`src/rtl/flac_pkg.sv`:
```
// Shared widths, FSM encoding and output-FIFO entry layout for the residual stage.
package flac_pkg;

    localparam int unsigned MSB_W   = 16;
    localparam int unsigned LSB_W   = 16;
    localparam int unsigned K_W     = 4;
    localparam int unsigned OUT_W   = 32;
    localparam int unsigned BS_W    = 16;
    localparam int unsigned PIDX_W  = 16;
    localparam int unsigned ENTRY_W = OUT_W + 2;

    localparam logic [1:0] ST_IDLE  = 2'd0;
    localparam logic [1:0] ST_RUN   = 2'd1;
    localparam logic [1:0] ST_DRAIN = 2'd2;

    typedef struct packed {
        logic [OUT_W-1:0] residual;
        logic             part_end;
        logic             block_end;
    } fifo_entry_t;

    // Zig-zag unfold: even u -> u/2, odd u -> -(u+1)/2.
    function automatic logic [OUT_W-1:0] zigzag_unfold(input logic [OUT_W-1:0] u);
        return (u >> 1) ^ {OUT_W{u[0]}};
    endfunction

endpackage

```
`src/rtl/rice_res_fifo.sv`:
```
// Synchronous show-ahead FIFO; a push into a full FIFO without a pop is dropped.
module rice_res_fifo
    import flac_pkg::*;
#(
    parameter int unsigned DEPTH = 4
) (
    input  logic               i_clk,
    input  logic               i_rst,
    input  logic               i_push,
    input  logic [ENTRY_W-1:0] i_wr_data,
    input  logic               i_pop,
    output logic [ENTRY_W-1:0] o_head_c,
    output logic               o_empty_c,
    output logic               o_drop_c
);

    localparam int unsigned AW = (DEPTH > 1) ? $clog2(DEPTH) : 1;
    localparam int unsigned CW = $clog2(DEPTH + 1);

    logic [ENTRY_W-1:0] r_mem [DEPTH];
    logic [AW-1:0]      r_wr_ptr;
    logic [AW-1:0]      r_rd_ptr;
    logic [CW-1:0]      r_count;
    logic               w_full;
    logic               w_pop;
    logic               w_wr;

    assign w_full    = (r_count == CW'(DEPTH));
    assign o_empty_c = (r_count == '0);
    assign w_pop     = i_pop & ~o_empty_c;
    assign w_wr      = i_push & (~w_full | w_pop);
    assign o_drop_c  = i_push & w_full & ~w_pop;
    assign o_head_c  = o_empty_c ? '0 : r_mem[r_rd_ptr];

    // Storage write; contents need no reset since the head is masked when empty.
    always_ff @(posedge i_clk) begin
        if (w_wr) begin
            r_mem[r_wr_ptr] <= i_wr_data;
        end
    end

    // Pointer and occupancy tracking.
    always_ff @(posedge i_clk) begin
        if (i_rst) begin
            r_wr_ptr <= '0;
            r_rd_ptr <= '0;
            r_count  <= '0;
        end else begin
            if (w_wr) begin
                r_wr_ptr <= r_wr_ptr + AW'(1);
            end
            if (w_pop) begin
                r_rd_ptr <= r_rd_ptr + AW'(1);
            end
            case ({w_wr, w_pop})
                2'b10:   r_count <= r_count + CW'(1);
                2'b01:   r_count <= r_count - CW'(1);
                default: r_count <= r_count;
            endcase
        end
    end

endmodule

```
`src/rtl/rice_residual_unfold.sv`:
```
// Rice codeword -> signed residual, with partition/block tagging and an output FIFO.
module rice_residual_unfold
    import flac_pkg::*;
#(
    parameter int unsigned FIFO_DEPTH = 4
) (
    input  logic             iClk,
    input  logic             iRst,
    input  logic             iStart,
    input  logic [BS_W-1:0]  iBlockSize,
    input  logic [3:0]       iPartOrder,
    input  logic [5:0]       iPredOrder,
    input  logic [K_W-1:0]   iRiceParam,
    input  logic [MSB_W-1:0] iMSB,
    input  logic [LSB_W-1:0] iLSB,
    input  logic             iDone,
    output logic [OUT_W-1:0] oResidual,
    output logic             oValid,
    input  logic             iReady,
    output logic             oPartEnd,
    output logic             oBlockEnd,
    output logic             oParamReq,
    output logic             oOverflow,
    output logic             oBusy
);

    logic [1:0]        r_state;
    logic [1:0]        w_state_next;
    logic [BS_W-1:0]   r_part_size;
    logic [BS_W-1:0]   r_remaining;
    logic [PIDX_W-1:0] r_part_idx;
    logic [PIDX_W-1:0] r_last_part;
    logic              r_req_pend;
    logic              r_param_req;
    logic              r_overflow;

    logic              r_s1_valid;
    logic [OUT_W-1:0]  r_s1_u;
    logic              r_s1_pe;
    logic              r_s1_be;
    logic              r_s2_valid;
    fifo_entry_t       r_s2_entry;

    logic              w_start;
    logic              w_accept;
    logic [BS_W-1:0]   w_rem_dec;
    logic              w_part_end;
    logic              w_block_end;
    logic [BS_W-1:0]   w_cfg_part_size;
    logic [BS_W-1:0]   w_cfg_rem;
    logic [PIDX_W-1:0] w_cfg_last;
    logic [OUT_W-1:0]  w_mask;
    logic [OUT_W-1:0]  w_u;
    fifo_entry_t       w_head;
    logic              w_fifo_empty;
    logic              w_fifo_drop;
    logic              w_pop;

    assign w_start         = (r_state == ST_IDLE) & iStart;
    assign w_accept        = (r_state == ST_RUN) & iDone;
    assign w_rem_dec       = r_remaining - BS_W'(1);
    assign w_part_end      = w_accept & (w_rem_dec == '0);
    assign w_block_end     = w_part_end & (r_part_idx == r_last_part);
    assign w_cfg_part_size = iBlockSize >> iPartOrder;
    assign w_cfg_rem       = w_cfg_part_size - BS_W'(iPredOrder);
    assign w_cfg_last      = (PIDX_W'(1) << iPartOrder) - PIDX_W'(1);
    assign w_mask          = (OUT_W'(1) << iRiceParam) - OUT_W'(1);
    assign w_u             = (OUT_W'(iMSB) << iRiceParam) | (OUT_W'(iLSB) & w_mask);
    assign w_pop           = oValid & iReady;

    // State register.
    always_ff @(posedge iClk) begin
        if (iRst) begin
            r_state <= ST_IDLE;
        end else begin
            r_state <= w_state_next;
        end
    end

    // Next-state: drain waits for both pipeline stages and the FIFO to empty.
    always_comb begin
        w_state_next = r_state;
        case (r_state)
            ST_IDLE:  if (iStart) w_state_next = ST_RUN;
            ST_RUN:   if (w_block_end) w_state_next = ST_DRAIN;
            ST_DRAIN: if (~r_s1_valid & ~r_s2_valid & w_fifo_empty) w_state_next = ST_IDLE;
            default:  w_state_next = ST_IDLE;
        endcase
    end

    // Block configuration, partition counters and the delayed parameter request.
    always_ff @(posedge iClk) begin
        if (iRst) begin
            r_part_size <= '0;
            r_remaining <= '0;
            r_part_idx  <= '0;
            r_last_part <= '0;
            r_req_pend  <= 1'b0;
            r_param_req <= 1'b0;
        end else begin
            r_req_pend  <= 1'b0;
            r_param_req <= r_req_pend;
            if (w_start) begin
                r_part_size <= w_cfg_part_size;
                r_last_part <= w_cfg_last;
                if (w_cfg_rem == '0) begin
                    // Partition 0 is all warm-up: move straight on to partition 1.
                    r_remaining <= w_cfg_part_size;
                    r_part_idx  <= PIDX_W'(1);
                    r_req_pend  <= 1'b1;
                end else begin
                    r_remaining <= w_cfg_rem;
                    r_part_idx  <= '0;
                end
            end else if (w_accept) begin
                if (w_part_end & ~w_block_end) begin
                    r_remaining <= r_part_size;
                    r_part_idx  <= r_part_idx + PIDX_W'(1);
                    r_req_pend  <= 1'b1;
                end else begin
                    r_remaining <= w_rem_dec;
                end
            end
        end
    end

    // Two-stage datapath: merge quotient/remainder, then zig-zag unfold.
    always_ff @(posedge iClk) begin
        if (iRst) begin
            r_s1_valid <= 1'b0;
            r_s1_u     <= '0;
            r_s1_pe    <= 1'b0;
            r_s1_be    <= 1'b0;
            r_s2_valid <= 1'b0;
            r_s2_entry <= '0;
        end else begin
            r_s1_valid <= w_accept;
            if (w_accept) begin
                r_s1_u  <= w_u;
                r_s1_pe <= w_part_end;
                r_s1_be <= w_block_end;
            end
            r_s2_valid <= r_s1_valid;
            if (r_s1_valid) begin
                r_s2_entry.residual  <= zigzag_unfold(r_s1_u);
                r_s2_entry.part_end  <= r_s1_pe;
                r_s2_entry.block_end <= r_s1_be;
            end
        end
    end

    // Sticky overflow flag.
    always_ff @(posedge iClk) begin
        if (iRst) begin
            r_overflow <= 1'b0;
        end else if (w_fifo_drop) begin
            r_overflow <= 1'b1;
        end
    end

    rice_res_fifo #(
        .DEPTH     (FIFO_DEPTH)
    ) u_fifo (
        .i_clk     (iClk),
        .i_rst     (iRst),
        .i_push    (r_s2_valid),
        .i_wr_data (r_s2_entry),
        .i_pop     (w_pop),
        .o_head_c  (w_head),
        .o_empty_c (w_fifo_empty),
        .o_drop_c  (w_fifo_drop)
    );

    assign oResidual = w_head.residual;
    assign oPartEnd  = w_head.part_end;
    assign oBlockEnd = w_head.block_end;
    assign oValid    = ~w_fifo_empty;
    assign oParamReq = r_param_req;
    assign oOverflow = r_overflow;
    assign oBusy     = (r_state != ST_IDLE);

endmodule

```
`config.mk`:
```
export PLATFORM = asap7
export DESIGN_NAME = rice_residual_unfold
export DESIGN_NICKNAME = d
export VERILOG_FILES = /design/src/rtl/flac_pkg.sv /design/src/rtl/rice_res_fifo.sv /design/src/rtl/rice_residual_unfold.sv
export SDC_FILE = /design/constraint.sdc
export NUM_CORES = 1
export LEC_CHECK = 0
export ABC_AREA = 0
export CAP_MARGIN = 0
export CORE_AREA = 2.5 2.5 26.8 27
export CORNER = WC
export DETAILED_ROUTE_END_ITERATION = 8
export DIE_AREA = 0 0 29.3 29.5
export DONT_BUFFER_PORTS = 1
export HOLD_SLACK_MARGIN = 10.0
export MAX_ROUTING_LAYER = M5
export PLACE_DENSITY = 0.57
export SYNTH_ARGS = -nofsm -noshare
export SYNTH_HDL_FRONTEND = slang
export SYNTH_SLANG_ARGS = --single-unit
```
`constraint.sdc`:
```
# times in ps, capacitances in fF
create_clock -name iClk -period 900 [get_ports iClk]
set_input_delay 90 -clock iClk [delete_from_list [all_inputs] [get_ports iClk]]
set_output_delay 90 -clock iClk [all_outputs]
set_load 0.5 [all_outputs]
```
`asap7_excerpts/config.mk`:
```
# Some lines of asap7/config.mk
# A value set with ?= is a default, which the design's own settings replace.
export DONT_USE_CELLS          = *x1p*_ASAP7* *xp*_ASAP7*
export DONT_USE_CELLS          += SDF* ICG*
export PLACE_DENSITY ?= 0.60
export MIN_ROUTING_LAYER       ?= M2
export MIN_CLK_ROUTING_LAYER   ?= M4
export MAX_ROUTING_LAYER       ?= M7
```
`asap7_excerpts/tech.lef`:
```
# Some lines of asap7/lef/asap7_tech_1x_201209.lef
LAYER M2
  TYPE ROUTING ;
  DIRECTION HORIZONTAL ;
  WIDTH 0.018 ;
  PITCH 0.045 0.036 ;
END M2
LAYER M3
  TYPE ROUTING ;
  DIRECTION VERTICAL ;
  PITCH 0.036 ;
  WIDTH 0.018 ;
END M3
LAYER M4
  TYPE ROUTING ;
  DIRECTION HORIZONTAL ;
  PITCH 0.048 ;
  WIDTH 0.024 ;
END M4
LAYER M5
  TYPE ROUTING ;
  DIRECTION VERTICAL ;
  PITCH 0.048 ;
  WIDTH 0.024 ;
END M5
LAYER M6
  TYPE ROUTING ;
  DIRECTION HORIZONTAL ;
  PITCH 0.064 ;
  WIDTH 0.032 ;
END M6
LAYER M7
  TYPE ROUTING ;
  DIRECTION VERTICAL ;
  PITCH 0.064 ;
  WIDTH 0.032 ;
  TYPE ROUTING ;
  DIRECTION VERTICAL ;
END M7
# Some lines of asap7/lef/asap7sc7p5t_28_R_1x_220121a.lef
SITE asap7sc7p5t
  CLASS CORE ;
  SIZE 0.054 BY 0.270 ;
END asap7sc7p5t
```
`asap7_excerpts/setRC.tcl`:
```
# Some lines of asap7/setRC.tcl
# kohm/um and fF/um, for estimates until the routed wires are extracted.
set_layer_rc -layer M2 -resistance 4.62311E-02 -capacitance 1.84542E-01
set_layer_rc -layer M3 -resistance 3.63251E-02 -capacitance 1.53955E-01
set_layer_rc -layer M4 -resistance 2.03083E-02 -capacitance 1.89434E-01
set_layer_rc -layer M5 -resistance 1.93005E-02 -capacitance 1.71593E-01
set_layer_rc -layer M6 -resistance 1.18619E-02 -capacitance 1.76146E-01
set_layer_rc -layer M7 -resistance 1.25311E-02 -capacitance 1.47030E-01
set_wire_rc -signal -resistance 3.23151E-02 -capacitance 1.73323E-01
set_wire_rc -clock -resistance 5.13971E-02 -capacitance 1.44549E-01
```
`asap7_excerpts/cells.lib`:
```
/* An excerpt, not the whole library; the values are those that the flow read. Cells: for some kinds
   of gate, the type with the most instances after synthesis (run 1). Some cells of the worst setup
   path after synthesis (run 1) are included. Delay tables are given for some arcs of that path.
   Further tables are examples, with their first few index points only. All files have the units and
   conditions of the first. Everything else is left out. */
/* asap7/lib/NLDM/asap7sc7p5t_INVBUF_RVT_SS_nldm_220122.lib.gz */
library (asap7sc7p5t_INVBUF_RVT_SS_nldm_211120) {
  delay_model : table_lookup;
  capacitive_load_unit (1,ff);
  leakage_power_unit : "1pW";
  time_unit : "1ps";
  voltage_unit : "1V";
  input_threshold_pct_fall : 50;
  input_threshold_pct_rise : 50;
  nom_temperature : 100;
  nom_voltage : 0.63;
  output_threshold_pct_fall : 50;
  output_threshold_pct_rise : 50;
  slew_lower_threshold_pct_fall : 10;
  slew_lower_threshold_pct_rise : 10;
  slew_upper_threshold_pct_fall : 90;
  slew_upper_threshold_pct_rise : 90;
  operating_conditions (PVT_0P63V_100C) {
    process : 1;
    temperature : 100;
    voltage : 0.63;
  }
  cell (BUFx2_ASAP7_75t_R) {
    area : 0.0729;
    leakage_power () {
      value : 1885.9;
    }
    pin (Y) {
      direction : output;
      function : "A";
    }
    pin (A) {
      direction : input;
      capacitance : 0.5065;
    }
  }
}
/* asap7/lib/NLDM/asap7sc7p5t_OA_RVT_SS_nldm_211120.lib.gz */
library (asap7sc7p5t_OA_RVT_SS_nldm_211120) {
  lu_table_template (delay_template_7x7_x1) {
    variable_1 : input_net_transition;
    variable_2 : total_output_net_capacitance;
  }
  cell (OA211x2_ASAP7_75t_R) {
    area : 0.11664;
    leakage_power () {
      value : 2244.72;
    }
    pin (Y) {
      direction : output;
      function : "(A1 * B * C) + (A2 * B * C)";
    }
    pin (A1) {
      direction : input;
      capacitance : 0.452518;
    }
    pin (A2) {
      direction : input;
      capacitance : 0.481403;
    }
    pin (B) {
      direction : input;
      capacitance : 0.364942;
    }
    pin (C) {
      direction : input;
      capacitance : 0.375156;
    }
  }
  cell (OA31x2_ASAP7_75t_R) {
    area : 0.2187;
    pin (Y) {
      direction : output;
      function : "(A1 * B1) + (A2 * B1) + (A3 * B1)";
      timing () {
        related_pin : "A1";
        timing_sense : positive_unate;
        timing_type : combinational;
        cell_fall (delay_template_7x7_x1) {
          index_1 ("5, 10, 20, 40, 80, 160, 320");
          index_2 ("1.44, 2.88, 5.76, 11.52, 23.04, 46.08, 92.16");
          values ( \
            "37.2132, 42.6124, 51.4389, 66.665, 95.1293, 151.085, 262.643", \
            "38.4523, 43.871, 52.6922, 67.9193, 96.3862, 152.341, 263.893", \
            "40.4413, 45.8513, 54.667, 69.9122, 98.3851, 154.35, 265.907", \
            "43.9835, 49.3887, 58.1775, 73.4349, 101.895, 157.845, 269.401", \
            "49.2263, 54.8589, 63.8863, 79.3708, 107.877, 163.806, 275.364", \
            "55.7315, 61.7084, 71.2302, 87.1067, 116.019, 172.138, 283.64", \
            "62.8313, 69.4284, 79.6062, 96.1051, 125.487, 181.594, 293.367" \
          );
        }
      }
    }
    pin (A1) {
      direction : input;
      capacitance : 0.82115;
    }
    pin (A2) {
      direction : input;
      capacitance : 0.825409;
    }
    pin (A3) {
      direction : input;
      capacitance : 1.00409;
    }
    pin (B1) {
      direction : input;
      capacitance : 0.466158;
    }
  }
}
/* asap7/lib/NLDM/asap7sc7p5t_SEQ_RVT_SS_nldm_220123.lib */
library (asap7sc7p5t_SEQ_RVT_SS_nldm_220123) {
  power_lut_template (passive_power_template_7x1) {
    variable_1 : input_transition_time;
  }
  cell (DFFHQNx1_ASAP7_75t_R) {
    area : 0.2916;
    leakage_power () {
      value : 3148.24;
    }
    pin (QN) {
      direction : output;
      function : "IQN";
    }
    pin (CLK) {
      direction : input;
      capacitance : 0.446638;
      internal_power () {
        when : "(!D * !QN)";
        fall_power (passive_power_template_7x1) {
          index_1 ("5, 10");
          values ( \
            "0.451302, 0.449199" \
          );
        }
      }
    }
    pin (D) {
      direction : input;
      capacitance : 0.524726;
    }
    ff (IQN,IQNN) {
      clocked_on : "CLK";
      next_state : "!D";
    }
  }
}
/* asap7/lib/NLDM/asap7sc7p5t_SIMPLE_RVT_SS_nldm_211120.lib.gz */
library (asap7sc7p5t_SIMPLE_RVT_SS_nldm_211120) {
  lu_table_template (delay_template_7x7_x1) {
    variable_1 : input_net_transition;
    variable_2 : total_output_net_capacitance;
  }
  cell (AND3x1_ASAP7_75t_R) {
    area : 0.08748;
    pin (Y) {
      direction : output;
      function : "(A * B * C)";
      timing () {
        related_pin : "C";
        timing_sense : positive_unate;
        timing_type : combinational;
        cell_fall (delay_template_7x7_x1) {
          index_1 ("5, 10, 20, 40, 80, 160, 320");
          index_2 ("0.72, 1.44, 2.88, 5.76, 11.52, 23.04, 46.08");
          values ( \
            "22.2503, 26.3126, 33.6725, 47.818, 75.7973, 131.546, 242.895", \
            "23.9155, 27.985, 35.3525, 49.5007, 77.4837, 133.234, 244.59", \
            "27.5578, 31.6213, 39.0076, 53.1707, 81.1565, 136.908, 248.266", \
            "34.0864, 38.1808, 45.5834, 59.8117, 87.7952, 143.568, 254.912", \
            "43.0254, 47.39, 55.0023, 69.3299, 97.2715, 153.021, 264.387", \
            "54.7418, 59.4017, 67.3127, 81.7449, 109.914, 165.753, 277.107", \
            "69.2285, 74.5931, 82.9468, 97.5858, 125.737, 181.645, 293.199" \
          );
        }
      }
    }
    pin (A) {
      direction : input;
      capacitance : 0.548668;
    }
    pin (B) {
      direction : input;
      capacitance : 0.511133;
    }
    pin (C) {
      direction : input;
      capacitance : 0.510343;
    }
  }
  cell (NAND2x1_ASAP7_75t_R) {
    area : 0.08748;
    leakage_power () {
      value : 1019.9;
    }
    pin (Y) {
      direction : output;
      function : "(!A) + (!B)";
    }
    pin (A) {
      direction : input;
      capacitance : 0.924899;
    }
    pin (B) {
      direction : input;
      capacitance : 0.924444;
    }
  }
  cell (OR5x1_ASAP7_75t_R) {
    area : 0.11664;
    pin (Y) {
      direction : output;
      function : "(A) + (B) + (C) + (D) + (E)";
      timing () {
        related_pin : "E";
        timing_sense : positive_unate;
        timing_type : combinational;
        cell_fall (delay_template_7x7_x1) {
          index_1 ("5, 10, 20, 40, 80, 160, 320");
          index_2 ("0.72, 1.44, 2.88, 5.76, 11.52, 23.04, 46.08");
          values ( \
            "70.6392, 77.7301, 88.9244, 106.953, 137.914, 195.008, 306.718", \
            "71.802, 78.8959, 90.0949, 108.141, 139.049, 196.184, 307.888", \
            "73.7134, 80.7947, 91.9709, 110.042, 140.961, 198.074, 309.776", \
            "76.7967, 83.8743, 95.0801, 113.129, 144.065, 201.161, 312.884", \
            "81.9727, 89.0235, 100.183, 118.266, 149.24, 206.321, 318.036", \
            "88.1221, 95.5176, 107.078, 125.597, 156.849, 214.146, 325.878", \
            "95.083, 102.879, 114.881, 134.086, 166.15, 224.027, 336.241" \
          );
        }
      }
    }
    pin (A) {
      direction : input;
      capacitance : 0.483058;
    }
    pin (B) {
      direction : input;
      capacitance : 0.434739;
    }
    pin (C) {
      direction : input;
      capacitance : 0.433194;
    }
    pin (D) {
      direction : input;
      capacitance : 0.434474;
    }
    pin (E) {
      direction : input;
      capacitance : 0.47167;
    }
  }
}
```
## Use of the excerpt's cells after synthesis (run 1)

Instances and area:

| cell | number | area of all instances (µm²) |
|---|---|---|
| DFFHQNx1 | 277 | 80.773 |
| BUFx2 | 205 | 14.944 |
| NAND2x1 | 190 | 16.621 |
| OA211x2 | 183 | 21.345 |
| AND3x1 | 162 | 14.172 |
| OR5x1 | 6 | 0.700 |
| OA31x2 | 2 | 0.437 |
| other types (39) | 843 | 85.176 |
| all cells | 1868 | 234.169 |

## Cell delays on the worst setup path before layout (run 1)

OpenSTA, ideal clock, no wires.

| start of the path | value |
|---|---|
| path type | input port to flip-flop |
| arrival at the input port | 90.0 ps |

Arc by arc:

| cell | pins | transitions | input slew (ps) | load capacitance (fF) | cell delay (ps) | arrival at the output (ps) |
|---|---|---|---|---|---|---|
| BUFx4f | A -> Y | fall -> fall | 0.0 | 7.49 | 31.3 | 121.3 |
| BUFx3 | A -> Y | fall -> fall | 25.8 | 5.88 | 41.4 | 162.7 |
| OA211x2 | C -> Y | fall -> fall | 26.9 | 0.51 | 58.8 | 221.5 |
| OR3x1 | B -> Y | fall -> fall | 19.7 | 0.99 | 47.6 | 269.1 |
| AND3x1 | C -> Y | fall -> fall | 21.7 | 0.53 | 27.0 | 296.1 |
| AO21x1 | B -> Y | fall -> fall | 11.2 | 0.51 | 31.5 | 327.6 |
| BUFx2 | A -> Y | fall -> fall | 13.6 | 4.05 | 38.5 | 366.1 |
| FAx1 | B -> CON | fall -> rise | 27.4 | 2.74 | 64.0 | 430.1 |
| NOR2x1 | B -> Y | rise -> fall | 108.1 | 1.29 | 38.2 | 468.3 |
| OA221x2 | B1 -> Y | fall -> fall | 38.6 | 0.82 | 53.1 | 521.4 |
| OA31x2 | A1 -> Y | fall -> fall | 18.3 | 2.75 | 45.0 | 566.5 |
| XOR2x2 | A -> Y | fall -> rise | 27.0 | 2.28 | 58.2 | 624.6 |
| NAND3x1 | B -> Y | rise -> fall | 26.2 | 0.47 | 15.9 | 640.5 |
| OR5x1 | E -> Y | fall -> fall | 21.5 | 0.87 | 75.4 | 715.9 |
| OR5x1 | D -> Y | fall -> fall | 27.8 | 0.51 | 71.8 | 787.7 |
| BUFx2 | A -> Y | fall -> fall | 23.7 | 4.99 | 44.7 | 832.4 |
| OAI21x1 | A1 -> Y | fall -> rise | 31.9 | 0.52 | 21.3 | 853.7 |

| at the end point | value |
|---|---|
| data arrival time | 853.7 ps |
| data required time | 870.0 ps |
| path slack | 16.3 ps |

==> results of run 1 <==
[cells in the mapped netlist, drive strengths merged (9+ instances only)]
cell type	n	area share, %
AND3	165	6.2
AO32	9	0.45
BUF	208	6.5
OR4	12	0.52
NOR2	29	1.1
XNOR2	19	1.3
AOI211	22	1.6
DFFHQN	277	34
AO221	9	0.56
OR2	34	1.3
OA21	84	3.7
AND4	13	0.57
OAI21	23	1.1
XOR2	51	3.5
OR3	40	1.5
NAND2	190	7.1
AO21	59	2.2
AOI21	159	7.9
INV	158	3.0
AND2	64	2.4
OA211	183	9.1
OAI22	12	0.75
[logic make-up after synthesis]
family          count (synthesis)
simple gates                  567
compound gates                584
fa+ha+maj                       4
xor+xnor                       70
buf+inv                       366
flops                         277
[layout make-up]
cell class | instances | share of cell area [%]
clock buffers | 23 | 2.61
repair buffers | 53 | 1.77
multi-input cells | 1225 | 55.6
flip-flops and latches | 277 | 34.2
clock inverters | 8 | 0.642
well taps | 180 | 2.22
inverters | 158 | 2.96
[flip-flops by register name, indices dropped and copies added (netlist names), named ones only]
register and flops:
r_s1_pe 1, r_s1_be 1, r_part_size 16, u_fifo.r_mem 132, r_s1_valid 1, r_remaining 16, r_part_idx 16, u_fifo.r_wr_ptr 2
r_state 2, r_req_pend 1, u_fifo.r_rd_ptr 2, r_s2_entry 33, u_fifo.r_count 3, r_s2_valid 1, r_s1_u 31, oParamReq 1
oOverflow 1, r_last_part 15
[final timing paths]
check	endpoint	cells after the start	slack (ps)	startpoint
worst max-delay path	r_part_idx[14]	11	134	r_remaining[1]
worst min-delay path	oParamReq	2	17	iRst
worst max register to register	r_part_idx[14]	11	134	r_remaining[1]
worst min register to register	u_fifo.r_mem[2][10]	1	77	u_fifo.r_mem[2][10]
[power by group]
part / total, mW / leakage (nW) / internal (mW) / switching [mW]
Combinational: 0.153 / 1870 / 0.0872 / 0.0641
Sequential: 0.353 / 817 / 0.328 / 0.0244
Clock: 0.226 / 148 / 0.117 / 0.109
[metrics by stage]
step                      util [%]  worst slack (ps)
final                         40.1               134
after global routing          40.1               107
after CTS                     40.1               132
after detailed placement      38.4              29.0
after global placement        38.4              38.9
after floorplan                  -              16.3
[per-layer routing]
metal / vias up / track usage (%) / share of wire, %
M2: 8663 / 17.4 / 44
M3: 695 / 12.8 / 45
M1: 6146 / - / -
M4: 82 / 2.03 / 8.7
M7: - / - / 0
M6: 0 / - / 0
M5: 0 / 1.36 / 2.8
[layout by cell type (no fill, tap or decap), types with 4 or more instances in the layout]
cell      netlist  layout
AND2x2         64      64
AND3x1        162     162
AND4x1         13      13
AND5x1          4       4
AO21x1         59      59
AO221x1         9       9
AO22x1          7       7
AO32x1          9       9
AOI211x1       22      22
AOI21x1       159     159
BUFx16f         0      15
BUFx2         205      46
BUFx3           2       5
BUFx8           0       4
DFFHQNx1      277     273
INVx1         157     154
NAND2x1       190     190
NAND3x1         6       6
NOR2x1         29      29
OA211x2       183     183
OA21x2         84      84
OA22x2          4       4
OA33x2          4       4
OAI21x1        23      23
OAI22x1        12      12
OR2x2          34      34
OR3x1          40      40
OR4x1          12      12
OR5x1           6       6
XNOR2x2        17      17
XOR2x2         50      50
==> impl_metrics.json, run 1 <==
{
  "dpl_cell_area_um2": 226,
  "cts-htree-levels": 1,
  "max_slew.worst_pin.slew_ps": 269,
  "crit_family": "simple AND/OR/NAND/NOR gates",
  "synth-compound-area-share_pct": 29.1,
  "wl_um": 5140,
  "cts_hold_buf": 26,
  "place_inst": 1866,
  "cts_sinks": 277,
  "syn_nets": 1936,
  "syn_inst": 1868,
  "portBuffers": 0,
  "cp-start-kind": "register",
  "synth_cell_type_count": 46,
  "slew_viol_final": 0,
  "wl_per_cell_um": 2.67,
  "final_antenna_net_count": 0,
  "nNetsFinal": 1801,
  "hold_viol": 0,
  "synthArstFlopShare_pct": 0,
  "drc": 0,
  "cts_root_buf": "BUFx8",
  "layout_min_cycle_time_ps": 766,
  "yosysWarningCount": 1,
  "grt_overflow": 0,
  "regArea_um2": 80.9,
  "grt.total_usage_pct": 8.99,
  "powerDensity_nw_per_um2": 3100,
  "dieHeight_um": 29.5,
  "m3_length_um": 2290,
  "die_w_um": 29.3,
  "m2_length_um": 2260,
  "fin_setup_tns_ps": 0,
  "endpoint_kind": "register",
  "crit_arrival_ps": 866,
  "fin_cells": 1924,
  "cts_setup_buffers": 0,
  "finalSetupViolations": 0,
  "required_ps": 1000,
  "max_freq_mhz": 1310,
  "rows": 90,
  "fin_crit_sh_pct": 85.1,
  "total_power_mw": 0.732,
  "start_util_pct": 39.7,
  "post_synth_xor_area_fraction_pct": 4.81,
  "syn_avg_cell_area_um2": 0.125,
  "grt_max_degree": 67,
  "vias": 15586,
  "drv_cap": 0,
  "p_leak_nw": 2840,
  "vias_per_cell": 8.10,
  "die-area_um2": 864,
  "grt_pass1_wl_um": 7790,
  "antennaDiodeCount": 0,
  "clk_pin_slew_worst_paths_ps": 21,
  "cts_tree": "built",
  "synthAdderAreaFrac_pct": 0.255,
  "grt_pass1_vias": 13646,
  "nFillCells": 2827,
  "seq_area_frac_synth_pct": 34.5,
  "drive_above_1_share_pct": 31.3,
  "design.core.area_um2": 589,
  "route.m4.wl_um": 447,
  "holdCritPathClass": "in2reg",
  "skew_ps": 12.9,
  "worst_hold_slack_ps": 16.8,
  "ir_drop_v": 0.00154,
  "synth-simple-area-share_pct": 21.9,
  "ys.flop_type": "DFFHQNx1",
  "first_pass_iters": 4,
  "crit_fanout": 7,
  "crit_type": "reg2reg",
  "clk-insertion-delay-late_ps": 127,
  "rsz0062_at_grt": "no",
  "place_hpwl_um": 3530,
  "gp_congestion": 0.614,
  "syn_area_um2": 234,
  "clock_path_buffers": 3,
  "pin_count": 105,
  "slowest_delay_ps": 114,
  "ys_ff_latch": 277,
  "fin_area_um2": 236,
  "area_delta_synth_final_pct": 0.853,
  "multi_input_area_um2": 131,
  "path_cells": "AND5x2, AND3x2, AND3x2, AND3x4, XOR2x1, NAND3x1, OR5x1, OR3x1, OR2x2, OR3x1, AOI211x1",
  "maxSlewHeadroom_pct": 16.0,
  "status": "complete, no violations",
  "crit_slowest_cell": "DFFHQNx1",
  "synth_comb_area_leader": "compound AO/OA/AOI/OAI gates",
  "cts_buffers": 18,
  "crit_buf_inv": 0,
  "drt_iter0_drc": 486
}
(Power assumes the default switching activity.)
==> run 2, diff against run 1 <==
--- a/config.mk
+++ b/config.mk
@@ -7,10 +7,10 @@
 export LEC_CHECK = 0
 export ABC_AREA = 0
 export CAP_MARGIN = 0
-export CORE_AREA = 2.5 2.5 26.8 27
+export CORE_AREA = 1 1 25.3 25.5
 export CORNER = WC
 export DETAILED_ROUTE_END_ITERATION = 8
-export DIE_AREA = 0 0 29.3 29.5
+export DIE_AREA = 0 0 26.3 26.5
 export DONT_BUFFER_PORTS = 1
 export HOLD_SLACK_MARGIN = 10.0
 export MAX_ROUTING_LAYER = M5
==> impl_metrics.json, run 2 (synthesis results as in run 1) <==
{
  "status": "complete, no violations",
  "layout_commonest_cell": "DFFHQNx1",
  "cp-start-kind": "register",
  "rows": 90,
  "design.core.area_um2": 589,
  "cts_sinks": 277,
  "hold_viol": 0,
  "cts_tree": "built",
  "pin_count": 105,
  "powerDensity_nw_per_um2": 3170,
  "finalSetupViolations": 0,
  "drt_iter0_drc": 439,
  "first_pass_iters": 4,
  "worst_hold_slack_ps": 14.4,
  "vias_per_cell": 8.03,
  "final_antenna_net_count": 0,
  "utilization_pct": 40.2,
  "fin_cells": 1923,
  "required_ps": 998,
  "drc": 0,
  "crit_fanout": 8,
  "total_power_mw": 0.752,
  "die_w_um": 26.3,
  "wl_per_cell_um": 2.57,
  "slew_viol_final": 0,
  "nFillCells": 2807,
  "r2r_end": "r_part_idx[14]",
  "area_delta_synth_final_pct": 1.19,
  "dpl_cell_area_um2": 226,
  "fin_crit_sh_pct": 86.6,
  "min_to": "r_s1_u[14]",
  "grt.total_usage_pct": 10.8,
  "r2r_setup_slack_ps": 121,
  "ir_drop_v": 0.00158,
  "drive_above_1_share_pct": 31.2,
  "portBuffers": 0,
  "max_freq_mhz": 1280,
  "multi_input_area_um2": 131,
  "grt_max_degree": 63,
  "dieHeight_um": 26.5,
  "cts_root_buf": "BUFx8",
  "endpoint_kind": "register",
  "antennaDiodeCount": 0,
  "clk_pin_slew_worst_paths_ps": 24,
  "skew_ps": 13.0,
  "largest_reg_flops": 132,
  "grt_pass1_wl_um": 7630,
  "crit_arrival_ps": 877,
  "vias": 15443,
  "place_inst": 1863,
  "hold_path.startpoint": "iLSB[14]",
  "reg2reg_depth": 11,
  "die-area_um2": 697,
  "drv_cap": 0,
  "cts_buffers": 18,
  "reg_top3": "u_fifo.r_mem (132), r_s2_entry (33), r_s1_u (31)",
  "place_ws_ps": 44.8,
  "max_slew.worst_pin.slew_ps": 271,
  "holdCritPathClass": "in2reg",
  "crit_type": "reg2reg",
  "fin_ws_ps": 121,
  "grt_pass1_vias": 13765,
  "wl_um": 4940,
  "layout_min_cycle_time_ps": 779,
  "fin_area_um2": 237,
  "regArea_um2": 80.9,
  "maxSlewHeadroom_pct": 15.3,
  "clk-insertion-delay-late_ps": 128,
  "r2r_start": "r_remaining[2]",
  "p_leak_nw": 2860,
  "place_hpwl_um": 3380,
  "regMostFlops": "u_fifo.r_mem",
  "gp_congestion": 0.600,
  "nNetsFinal": 1799,
  "cts-htree-levels": 1,
  "rsz0062_at_grt": "no",
  "grt_overflow": 0,
  "fin_setup_tns_ps": 0,
  "start_util_pct": 39.7,
  "clock_path_buffers": 3,
  "hold_depth": 4,
  "most-common-layout-cells": "273 x DFFHQNx1, 190 x NAND2x1, 183 x OA211x2"
}
-- run 2: per-layer routing --
metal  global-route usage [%]  part of all wire (%)  routed length, um  up-vias
M7                          -                     0                  0        -
M6                          -                     0                  0        0
M5                       1.45                   2.5                123        0
M4                       2.21                   7.2                355       83
M3                       15.6                    45               2230      617
M2                       21.4                    45               2230     8600
M1                          -                     -                  -     6143
-- run 2: timing repair --
item / 4_1_cts / 5_1_grt
hold buffers: 27 / 1
hold endpoints to repair: 59 / 1
setup buffers: 0 / 0
-- run 2: worst max-delay path, stage by stage (launching register included) --
cell	delay [ps]
DFFHQNx1	120
AND5x2	82
AND3x2	62
AND3x2	64
AND3x4	50
XOR2x1	48
NAND3x1	30
OR5x1	94
OR3x1	68
OR2x2	52
OR3x1	54
AOI211x1	23
-- run 2: area by class of cell --
class,count,share of cell area (%)
well taps,180,2.22
repair buffers,51,1.70
multi-input cells,1225,55.4
inverters,158,2.95
clock inverters,8,0.597
clock buffers,24,3.03
flip-flops and latches,277,34.1
-- run 2: power by group --
group	switching, mW	internal [mW]	total (mW)
Sequential	0.0254	0.327	0.354
Clock	0.108	0.138	0.247
Combinational	0.0626	0.0871	0.151
-- run 2: how the worst max path moves through the flow --
stage,slack (ps),cells past startpoint,to,from
3_3_place_gp,49,14,r_remaining[4],iPartOrder[0]
4_1_cts,130,11,r_part_idx[14],r_remaining[2]
6_report,121,11,r_part_idx[14],r_remaining[2]
5_1_grt,105,11,r_part_idx[14],r_remaining[2]
3_5_place_dp,45,14,r_remaining[4],iPartOrder[0]
2_1_floorplan,16,17,r_remaining[4],iPartOrder[1]
==> run 3, diff against run 2 <==
--- a/config.mk
+++ b/config.mk
@@ -7,14 +7,15 @@
 export LEC_CHECK = 0
 export ABC_AREA = 0
 export CAP_MARGIN = 0
-export CORE_AREA = 1 1 25.3 25.5
+export CORE_AREA = 1 1 26.8 19.3
 export CORNER = WC
 export DETAILED_ROUTE_END_ITERATION = 8
-export DIE_AREA = 0 0 26.3 26.5
+export DIE_AREA = 0 0 27.8 20.3
 export DONT_BUFFER_PORTS = 1
 export HOLD_SLACK_MARGIN = 10.0
 export MAX_ROUTING_LAYER = M5
-export PLACE_DENSITY = 0.57
+export PLACE_DENSITY = 0.68
+export SLEW_MARGIN = 5
 export SYNTH_ARGS = -nofsm -noshare
 export SYNTH_HDL_FRONTEND = slang
 export SYNTH_SLANG_ARGS = --single-unit
==> impl_metrics.json, run 3 (synthesis results as in run 1) <==
{
  "status": "complete, no violations",
  "most-common-layout-cells": "273 x DFFHQNx1, 190 x NAND2x1, 183 x OA211x2",
  "total_power_mw": 0.723,
  "fin_ws_ps": 127,
  "m2_length_um": 2130,
  "grt_max_degree": 68,
  "m3_length_um": 2000,
  "max_freq_mhz": 1290,
  "powerDensity_nw_per_um2": 3080,
  "rows": 67,
  "layout_min_cycle_time_ps": 773,
  "cp-start-kind": "input port",
  "crit_type": "in2reg",
  "cpMostUsedCell": "AO21x1",
  "hold_viol": 0,
  "max_slew.worst_pin.slew_ps": 269,
  "utilization_pct": 50.4,
  "cts_root_buf": "BUFx8",
  "crit_family": "compound AO/OA/AOI/OAI gates",
  "clk-insertion-delay-late_ps": 125,
  "slowest_delay_ps": 114,
  "grt.total_usage_pct": 12.8,
  "cts_hold_buf": 26,
  "layout_commonest_cell": "DFFHQNx1",
  "drive_above_1_share_pct": 31.1,
  "grt_pass1_wl_um": 7310,
  "start_util_pct": 50.3,
  "route.m4.wl_um": 489,
  "ir_drop_v": 0.00123,
  "dieHeight_um": 20.3,
  "vias": 15862,
  "regMostFlops": "u_fifo.r_mem",
  "die_w_um": 27.8,
  "slew_viol_final": 0,
  "design.core.area_um2": 466,
  "crit_fanout": 30,
  "antennaDiodeCount": 0,
  "final_antenna_net_count": 0,
  "area_delta_synth_final_pct": 0.287,
  "endpoint_kind": "register",
  "nNetsFinal": 1796,
  "cts_buffers": 17,
  "reg_top3": "u_fifo.r_mem (132), r_s2_entry (33), r_s1_u (31)",
  "required_ps": 992,
  "skew_ps": 13.0,
  "largest_reg_flops": 132,
  "wl_um": 4730,
  "die-area_um2": 564,
  "drt_iter0_drc": 387,
  "drc": 0,
  "cts_sinks": 277,
  "first_pass_iters": 4,
  "grt_pass1_vias": 13693,
  "top_layer_used": "M5",
  "cts_tree": "built",
  "p_leak_nw": 2830,
  "pin_count": 105,
  "cts-htree-levels": 1,
  "place_hpwl_um": 3230,
  "vias_per_cell": 8.32,
  "drv_cap": 0,
  "wl_per_cell_um": 2.48,
  "rsz0062_at_grt": "no",
  "portBuffers": 0,
  "grt_overflow": 0,
  "finalSetupViolations": 0,
  "clock_path_buffers": 3,
  "holdCritPathClass": "in2reg",
  "cts_setup_buffers": 0,
  "fin_setup_tns_ps": 0,
  "crit_buf_inv": 1,
  "maxSlewHeadroom_pct": 15.9,
  "nFillCells": 2383,
  "fin_crit_sh_pct": 85.9,
  "path_cells": "INVx2, OA211x2, AO21x1, AO21x1, AO21x1, FAx1, NOR2x1, OA221x2, OA31x2, XOR2x2, NAND3x1, OR5x1, OR5x1, OAI21x1",
  "crit_slowest_cell": "OR5x1",
  "clk_pin_slew_worst_paths_ps": 24,
  "place_ws_ps": 17.7,
  "gp_congestion": 0.615,
  "crit_arrival_ps": 865
}
run 3: area by class of cell:
type                       count  area (um2)  area share, %
timing repair buffer          49        3.88           1.65
clock inverter                 6       0.831          0.354
inverter                     158        6.98           2.97
tap                          168        4.90           2.09
multi-input combinational   1225         131           55.9
sequential                   277        80.9           34.4
clock buffer                  24        6.15           2.62
run 3: stage by stage:
step | instances | hold WS (ps) | instance area, um2
2_1_floorplan | 1868 | 71.7 | 234
3_3_place_gp | 1851 | 77.1 | 226
3_5_place_dp | 1851 | 76.9 | 226
4_1_cts | 1907 | 10.5 | 235
5_1_grt | 1907 | 10.4 | 235
6_report | 1907 | 15.0 | 235
run 3: path summary, 6_finish.rpt:
path                  start  slack, ps  cells after the start              to
max           iPartOrder[0]        127                     14  r_remaining[4]
min           iPartOrder[3]         15                      2  r_part_size[1]
max reg2reg  r_remaining[1]        130                     11  r_part_idx[14]
min reg2reg      r_req_pend         74                      1       oParamReq
run 3: power breakdown:
group | leakage, nW | switching, mW | internal, mW
Sequential | 817 | 0.0246 | 0.327
Combinational | 1870 | 0.0632 | 0.0873
Clock | 141 | 0.103 | 0.114
Total | 2830 | 0.191 | 0.529
run 3: routing by layer:
| metal | vias to the layer above | GRT usage (%) |
|---|---|---|
| M1 | 6137 | - |
| M2 | 8784 | 27.1 |
| M3 | 845 | 17.2 |
| M4 | 96 | 2.74 |
| M5 | 0 | 1.26 |
| M6 | 0 | - |
| M7 | - | - |
